`src/rtl/lap_recall_ctrl.sv`:
```
// lap_recall_ctrl: sequencing controller for the stopwatch datapath.
//   Drives the timer enable and the display-counter clear, captures split
//   (lap) times into a DEPTH-entry buffer, and picks what the display shows:
//   live time, a frozen lap for HOLD_TICKS ticks, or a blinking recall view.
// Ports:
//   clk, rst            clock, asynchronous active-low reset
//   start_i/stop_i/split_i  debounced single-cycle command pulses
//   tick_i              250 ms display-rate enable
//   time_i              live packed BCD time from the display counter
//   run_o               timer count enable
//   clear_o             one-cycle display-counter clear
//   disp_time_o         registered time to display
//   live_o / blank_o    display tracks time_i / display blanked
//   lap_idx_o           lap shown in recall (0 otherwise)
//   lap_count_o         laps stored
//   full_o              sticky: split attempted with buffer full
module lap_recall_ctrl #(
  parameter int DEPTH      = 8,
  parameter int HOLD_TICKS = 8,
  parameter int TIME_W     = 32,
  localparam int AW        = $clog2(DEPTH),
  localparam int CW        = AW + 1,
  localparam int HW        = $clog2(HOLD_TICKS + 1)
) (
  input  logic              clk,
  input  logic              rst,
  input  logic              start_i,
  input  logic              stop_i,
  input  logic              split_i,
  input  logic              tick_i,
  input  logic [TIME_W-1:0] time_i,
  output logic              run_o,
  output logic              clear_o,
  output logic [TIME_W-1:0] disp_time_o,
  output logic              live_o,
  output logic              blank_o,
  output logic [AW-1:0]     lap_idx_o,
  output logic [CW-1:0]     lap_count_o,
  output logic              full_o
);

  typedef enum logic [2:0] {S_IDLE, S_RUN, S_HOLD, S_STOPPED, S_RECALL} state_e;

  state_e            state_q, state_d;
  logic [HW-1:0]     hold_q, hold_d;
  logic [CW-1:0]     cnt_q, cnt_d;
  logic [AW-1:0]     idx_q, idx_d;
  logic              full_q, full_d;
  logic              run_q, run_d;
  logic              clear_q, clear_d;
  logic              live_q, live_d;
  logic              blank_q, blank_d;
  logic [TIME_W-1:0] disp_q, disp_d;
  logic [TIME_W-1:0] lap_q [DEPTH];

  // Coincident pulses: stop beats start beats split; losers are dropped.
  logic stp, sta, spl;
  assign stp = stop_i;
  assign sta = start_i & ~stop_i;
  assign spl = split_i & ~start_i & ~stop_i;

  logic cap;  // split accepted in RUN/HOLD: freeze display at time_i
  logic wr;   // capture actually stored (buffer not full)

  always_comb begin
    state_d = state_q;
    hold_d  = hold_q;
    cnt_d   = cnt_q;
    idx_d   = idx_q;
    full_d  = full_q;
    clear_d = 1'b0;
    cap     = 1'b0;
    wr      = 1'b0;
    case (state_q)
      S_IDLE: if (sta) state_d = S_RUN;
      S_RUN, S_HOLD: begin
        if (stp) begin
          state_d = S_STOPPED;
        end else if (spl) begin
          cap     = 1'b1;
          state_d = S_HOLD;
          hold_d  = HW'(HOLD_TICKS);
          if (cnt_q < CW'(DEPTH)) begin
            wr    = 1'b1;
            cnt_d = cnt_q + 1'b1;
          end else begin
            full_d = 1'b1;
          end
        end else if (state_q == S_HOLD && tick_i) begin
          if (hold_q == HW'(1)) state_d = S_RUN;
          hold_d = hold_q - 1'b1;
        end
      end
      S_STOPPED: begin
        if (stp) begin
          clear_d = 1'b1;
          cnt_d   = '0;
          full_d  = 1'b0;
          state_d = S_IDLE;
        end else if (sta) begin
          state_d = S_RUN;
        end else if (spl && cnt_q != '0) begin
          state_d = S_RECALL;
          idx_d   = '0;
        end
      end
      S_RECALL: begin
        if (stp) begin
          state_d = S_STOPPED;
          idx_d   = '0;
        end else if (sta) begin
          state_d = S_RUN;
          idx_d   = '0;
        end else if (spl) begin
          // Wrap after the last stored lap, not after DEPTH-1.
          idx_d = ({1'b0, idx_q} == cnt_q - 1'b1) ? '0 : idx_q + 1'b1;
        end
      end
      default: state_d = S_IDLE;
    endcase
  end

  // Output next-state derived from the next FSM state so every output is
  // registered and moves one cycle after its cause.
  always_comb begin
    run_d   = (state_d == S_RUN) || (state_d == S_HOLD);
    live_d  = !((state_d == S_HOLD) || (state_d == S_RECALL));
    // Blink only while staying in recall; entering or leaving forces unblanked.
    blank_d = (state_q == S_RECALL && state_d == S_RECALL) ? (blank_q ^ tick_i) : 1'b0;
    case (state_d)
      S_HOLD:   disp_d = cap ? time_i : disp_q;
      S_RECALL: disp_d = lap_q[idx_d];
      default:  disp_d = time_i;
    endcase
  end

  always_ff @(posedge clk or negedge rst) begin
    if (!rst) begin
      state_q <= S_IDLE;
      hold_q  <= '0;
      cnt_q   <= '0;
      idx_q   <= '0;
      full_q  <= 1'b0;
      run_q   <= 1'b0;
      clear_q <= 1'b0;
      live_q  <= 1'b1;
      blank_q <= 1'b0;
      disp_q  <= '0;
    end else begin
      state_q <= state_d;
      hold_q  <= hold_d;
      cnt_q   <= cnt_d;
      idx_q   <= idx_d;
      full_q  <= full_d;
      run_q   <= run_d;
      clear_q <= clear_d;
      live_q  <= live_d;
      blank_q <= blank_d;
      disp_q  <= disp_d;
    end
  end

  // Lap storage needs no reset; lap_count gates which entries are valid.
  always_ff @(posedge clk) begin
    if (wr) lap_q[cnt_q[AW-1:0]] <= time_i;
  end

  assign run_o       = run_q;
  assign clear_o     = clear_q;
  assign disp_time_o = disp_q;
  assign live_o      = live_q;
  assign blank_o     = blank_q;
  assign lap_idx_o   = idx_q;
  assign lap_count_o = cnt_q;
  assign full_o      = full_q;

endmodule

```
`config.mk`:
```
export PLATFORM = asap7
export DESIGN_NAME = lap_recall_ctrl
export DESIGN_NICKNAME = d
export VERILOG_FILES = /design/src/rtl/lap_recall_ctrl.sv
export SDC_FILE = /design/constraint.sdc
export NUM_CORES = 1
export LEC_CHECK = 0
export ABC_CLOCK_PERIOD_IN_PS = 405
export BUFFER_PORTS_ARGS = -buffer_cell BUFx2_ASAP7_75t_R
export CORE_MARGIN = 1
export CORE_UTILIZATION = 47
export CORNER = TC
export CTS_BUF_LIST = BUFx4_ASAP7_75t_R BUFx8_ASAP7_75t_R BUFx16f_ASAP7_75t_R
export DETAILED_ROUTE_END_ITERATION = 16
export PLACE_DENSITY = 0.66
export SLEW_MARGIN = 10
export SYNTH_ARGS = -nofsm -noshare
export SYNTH_HDL_FRONTEND = slang
export SYNTH_SLANG_ARGS = --single-unit
export TNS_END_PERCENT = 30
```
`constraint.sdc`:
```
# times in ps, capacitances in fF
create_clock -name clk -period 405 [get_ports clk]
set_input_delay 20.25 -clock clk [delete_from_list [all_inputs] [get_ports clk]]
set_output_delay 20.25 -clock clk [all_outputs]
set_load 0.5 [all_outputs]
```
**Yosys cells after proc, flatten, opt, wreduce, memory -nomap -nowiden**

Memories as Yosys holds them, arrays and structs flattened.
Cells that the tools add are included.

- Flip-flop bits (word level): 51
- Bits in writable memories: 256
- Input port bits: 38
- Output and inout port bits: 44
- Logic and storage cells: 95
- Memories: 1

- Add/sub/neg operators: 4
- $lt $le $gt $ge: 1
- Eq/ne operators: 15
- Muxes and demuxes: 44
- Bitwise operators: 6
- Reductions and logical operators: 14

Memory list:

| memory | depth | width | rd ports | clocked after Yosys merged registers in | wr ports | line | text |
|---|---|---|---|---|---|---|---|
| lap_q | 8 | 32 | 1 | 0 | 1 | 54 | `logic [TIME_W-1:0] lap_q [DEPTH];` |

Operator list:

| operator | number |
|---|---|
| $pmux 32 s2 | 1 |
| $mux 3 | 16 |
| $mux 32 | 1 |
| $mux 4 | 6 |
| $mux 1 | 16 |
| $ne 2x2->1 const B | 6 |
| $pmux 3 s4 | 1 |
| $reduce_and 5->1 | 2 |
| $eq 3x2->1 const B | 3 |
| $pmux 4 s2 | 1 |
| $sub 4x1->4 const B | 2 |
| $eq 3x1->1 const B | 2 |
| $eq 3x3->1 const B | 2 |
| $pmux 3 s2 | 1 |
| $add 4x1->4 const B | 1 |
| $eq 3x4->1 | 1 |
| $eq 4x1->1 const B | 1 |
| $lt 4x4->1 const B | 1 |
| $reduce_bool 2->1 | 2 |
| $reduce_bool 4->1 | 1 |
| $add 3x1->3 const B | 1 |
| $and 1x1->1 | 3 |
| $logic_and 1x1->1 | 3 |
| $logic_not 3->1 | 1 |
| other kinds (7) | 9 |

**Longest topological paths before layout**

- Word-level depth: 11
- Depth in mapped cells: 12
- Mapped depth without buffers: 10

**Worst setup path before layout**

Ideal clock, no wire load.

- Kind: register to register
- Start: register state_q[1]
- End: register disp_q[0] (netlist: disp_time_o[0])
- Library setup time: 21.3 ps
- Data arrival time: 365.2 ps
- Required time: 383.7 ps
- Slack: 18.5 ps
- Cell stages (with the launch flop): 12
- Buffers on the path: 2
- Clock period less this slack: 386.5 ps
- Path through: DFFASRHQNx1 -> NAND2x1 -> OR4x1 -> OR2x2 -> AO21x1 -> BUFx3 -> BUFx2 -> OA211x2 -> AOI21x1 -> AO22x1 -> OR3x1 -> AO221x1

- Cells in the longest elaborated chain, start to end: 8
- Elaborated cells on any way between the ends: 24
- Those cells by class: eq/ne: 7; mux: 13; reduce/logical: 3; memory: 1

Ends and longest elaborated chain:

| item | line | text |
|---|---|---|
| from (decl) | 44 | `state_e state_q, state_d;` |
| from (signal assigned) | 150 | `state_q <= state_d;` |
| $eq 3x2->1 | 74, 89 |  |
| $logic_and 1x1->1 | 89 | `end else if (state_q == S_HOLD && tick_i) begin` |
| $mux 3 | 89 |  |
| $mux 3 | 79 | `end else if (spl) begin` |
| $mux 3 | 77 | `if (stp) begin` |
| $pmux 3 s4 | 74 | `case (state_q)` |
| $eq 3x3->1 / $eq 3x2->1 (equally long branches) | 130 | `case (state_d)` |
| $pmux 32 s2 / $ne 2x2->1 (equally long branches) | - |  |
| to (signal assigned) | 159 | `disp_q <= disp_d;` |
| to (decl) | 53 | `logic [TIME_W-1:0] disp_q, disp_d;` |

Parallel ways exist; a longest one is shown, timed or not.
A chain may end at the register's enable or synchronous reset.

**Worst setup path after layout**

- Start: register cnt_q[1] (netlist: lap_count_o[1])
- End: register disp_q[23] (netlist: disp_time_o[23])

- Cells in the longest elaborated chain, start to end: 9
- Elaborated cells on any way between the ends: 21
- Those cells by class: add/sub: 1; eq/ne: 4; mux: 13; reduce/logical: 2; memory: 1

Ends and longest elaborated chain:

| item | line | text |
|---|---|---|
| from (decl) | 46 | `logic [CW-1:0] cnt_q, cnt_d;` |
| from (signal assigned) | 152 | `cnt_q <= cnt_d;` |
| $sub 4x1->4 | 116 | `idx_d = ({1'b0, idx_q} == cnt_q - 1'b1) ? '0 : idx_q + 1'b1;` |
| $eq 3x4->1 | 116 |  |
| $mux 3 | 116 |  |
| $mux 3 | 114 | `end else if (spl) begin` |
| $mux 3 | 111 | `end else if (sta) begin` |
| $mux 3 | 108 | `if (stp) begin` |
| $pmux 3 s2 | 74 |  |
| $mem_v2 8x32 | - |  |
| $pmux 32 s2 | 130 |  |

Parallel ways exist; a longest one is shown, timed or not.

==> impl_metrics.tcl <==
set metrics [dict create \
    totalWireLength_mm 4.818 \
    irDropWorstVdd_uv 5472 \
    floorplan.io_pins 82 \
    max-slew-margin-rel_pct 37.99 \
    synth_top_area_cell "DFFHQNx1" \
    post_route_cells_drive_above_1_share_pct 38.83 \
    cts_buffers 39 \
    post-route-period-util_pct 100.6 \
    detail_route.first_pass.iterations 4 \
    timing_worst_setup_path_type "reg2reg" \
    start_util_pct 47.97 \
    cts.clk_slew.worst_paths_ps 16 \
    final_period_minus_worst_setup_slack_ps 407.6 \
    timing.final.ws_setup_ps -2.591 \
    congestion_overflow_gr 0 \
    cts.path.max_buffers 3 \
    die-height_um 23.14 \
    grt_start_max_net_pins 65 \
    antenna_left 0 \
    setup_total_negative_slack_ps -9.209 \
    synth_cell_type_count 35 \
    swShare_pct 30.39 \
    buffer_ports.inserted 81 \
    grt_setup_unrepaired "yes" \
    power_density_nw_per_um2 17260 \
    power_leakage_nw 226.3 \
    drt_iter0_drc 337 \
    timing.hold.worst.class "in2reg" \
    insertedDiodeCount 0 \
    die-area_um2 535.4 \
    seq_power_share_pct 40.9 \
    critical_path_required_ps 496 \
    clock_skew_ps 7.403 \
    p_comb_share_pct 40.5 \
    grt_pass1_wl_mm 7.373 \
    worstMarginPinSlew_ps 198.4 \
    cp-end-kind "flip-flop" \
    post_synth_main_area_contributors "DFFHQNx1, DFFASRHQNx1, OA211x2" \
    rows 77 \
    final-max-slew-violation-count 0 \
    detailedPlace.worstSlack_ps -0.4376 \
    detailroute.wirelength.m4_um 470 \
    synth.most_common_cell "DFFHQNx1" \
    yosys_register_bits 307 \
    yosysSeqAreaShare_pct 44.75 \
    syn_area_per_cell_um2 0.1351 \
    finalHoldWorstSlack_ps 6.741 \
    synth.cells.most_frequent "DFFHQNx1, NAND2x1, OA211x2, OA21x2, AO21x1" \
    htree_num_levels 2 \
    setup-violations-final 7 \
    routedWlPerCell_um 2.396 \
    synthesis.area_um2 210.0 \
    synth_warnings 1 \
    via_density_per_instance 7.702 \
    worst_setup_path_start_kind "flip-flop" \
    post-layout-total-power_mw 4.237 \
    synth_top_area_share_pct 35.54 \
    cts_tree "built" \
    synthCells 1555 \
    areaGrowthSynthToFinish_pct 16.92 \
    drv_cap 0 \
    net-switching-power_mw 1.288 \
    drc_errors 0 \
    die-width_um 23.14 \
    cts_root_buffer "BUFx4" \
    power_frac_clock_pct 18.6 \
    max_freq_mhz 2453 \
    hold_violations 0 \
    num-nets-final 1868 \
    dr_total_vias 15488 \
    ys_async_sr_fraction_pct 16.61 \
    core_box_area_um2 437.8 \
    clk-insertion-delay-late_ps 100 \
    violations_in_the_final_reports "setup timing" \
    m2_length_mm 1.918 \
    hpwl_mm 2.800 \
    cp_data_arrival_time_ps 499 \
    grt_pass1_vias 13942 \
    cts_sinks 307 \
    critical_path_peak_fanout 64 \
    synth_ff_type "DFFHQNx1" \
    globalplace.congestion 0.5536 \
    groute.usage.overall_pct 10.65 \
    m3WireLength_mm 2.336 \
    total_internal_power_mw 2.949 \
    status "complete, but fails checks" \
]
[power groups by stage]
stage / clock network, mW / registers (mW) / logic [mW]
2_1_floorplan: 0 / 1.74 / 1.32
3_3_place_gp: 0 / 1.76 / 1.55
3_5_place_dp: 0 / 1.76 / 1.57
4_1_cts: 0.796 / 1.73 / 1.64
5_1_grt: 0.826 / 1.75 / 1.80
6_report: 0.790 / 1.73 / 1.71
[critical path: stages, from the launching register on]
cell	delay [ps]
DFFASRHQNx1	72
AND4x1	24
OR4x1	48
NOR2x1	16
OA21x2	33
BUFx10	37
OA211x2	46
AOI21x1	10
AO22x1	30
OR3x1	27
AO221x1	28
[cell usage in the layout (no fill, tap or decap), types with 7 or more instances in the layout]
cell type and count:
AND2x2 7, NAND2x1 197, INVx1 119, BUFx3 33, AND3x1 7, BUFx4 25
AO22x1 31, OA211x2 161, BUFx8 46, OR2x2 7, BUFx6f 24, BUFx4f 10
AOI21x1 66, BUFx2 230, AO21x1 133, NOR2x1 132, BUFx12f 8, OR3x1 39
OA21x2 136, AO221x1 32, TIEHIx1 51, DFFHQNx1 256, DFFASRHQNx1 51
[per-layer routing]
layer	GRT usage [%]	part of all wire [%]	vias up
M1	-	-	5856
M2	25.80	40	8689
M3	21.64	48	833
M4	2.661	9.8	110
M5	1.752	2.0	0
M6	0	0	0
M7	0	0	-
[final cells by class]
type / instances / area (um2)
Tie cell: 51 / 2.231
Sequential cell: 307 / 93.98
Fill cell: 2287 / 192.3
Tap cell: 154 / 4.491
Timing Repair Buffer: 316 / 28.65
Multi-Input combinational cell: 994 / 100.7
Inverter: 121 / 5.336
Clock buffer: 68 / 10.15
[path summary, 6_finish.rpt]
check	startpoint	depth (start not counted)	to	slack, ps
setup / recovery	lap_count_o[1]$_DFFE_PN0P_	10	disp_time_o[23]$_DFFE_PN0P_	-3
hold / removal	time_i[23]	5	lap_q[3][23]$_DFFE_PP_	7
setup reg to reg	lap_count_o[1]$_DFFE_PN0P_	10	disp_time_o[23]$_DFFE_PN0P_	-3
hold reg to reg	lap_q[2][4]$_DFFE_PP_	2	lap_q[2][4]$_DFFE_PP_	65
max in group asynchronous	rst	7	disp_time_o[22]$_DFFE_PN0P_	305
min in group asynchronous	rst	7	live_o$_DFF_PN1_	7
[cells by family after synthesis]
| family | Yosys count | share of synthesized area (%) |
|---|---|---|
| AND/OR/NAND/NOR | 412 | 17.32 |
| XOR/XNOR | 10 | 0.7636 |
| buffers and inverters | 253 | 7.435 |
| AO/OA/AOI/OAI | 572 | 29.71 |
| other | 1 | 0.02083 |
| flip-flops | 307 | 44.75 |
[registers in the layout, summed over array words and instances, names as in the netlist]
| signal | flops |
|---|---|
| lap_q | 256 |
| disp_time_o | 32 |
| hold_q | 4 |
| lap_count_o | 4 |
| lap_idx_o | 3 |
| state_q | 3 |
| blank_o | 1 |
| clear_o | 1 |
| full_o | 1 |
| live_o | 1 |
| run_o | 1 |
[stage by stage]
step	instances	utilization (%)	instance area (um2)
3_3_place_gp	1776	50.33	220.4
4_1_cts	1995	55.17	241.5
6_report	2011	56.08	245.6
5_1_grt	2011	56.08	245.6
3_5_place_dp	1776	50.33	220.4
2_1_floorplan	1605	-	212.2
[what timing repair did]
action / in CTS / in global routing
endpoints found under the hold margin: 335 / 0
resized for setup: 0 / 59
pin swaps: 3 / 16
hold buffers: 149 / 0
endpoints found under the setup margin: 13 / 53
gates cloned: 0 / 10
setup buffers: 2 / 6
(Power assumes the default switching activity.)
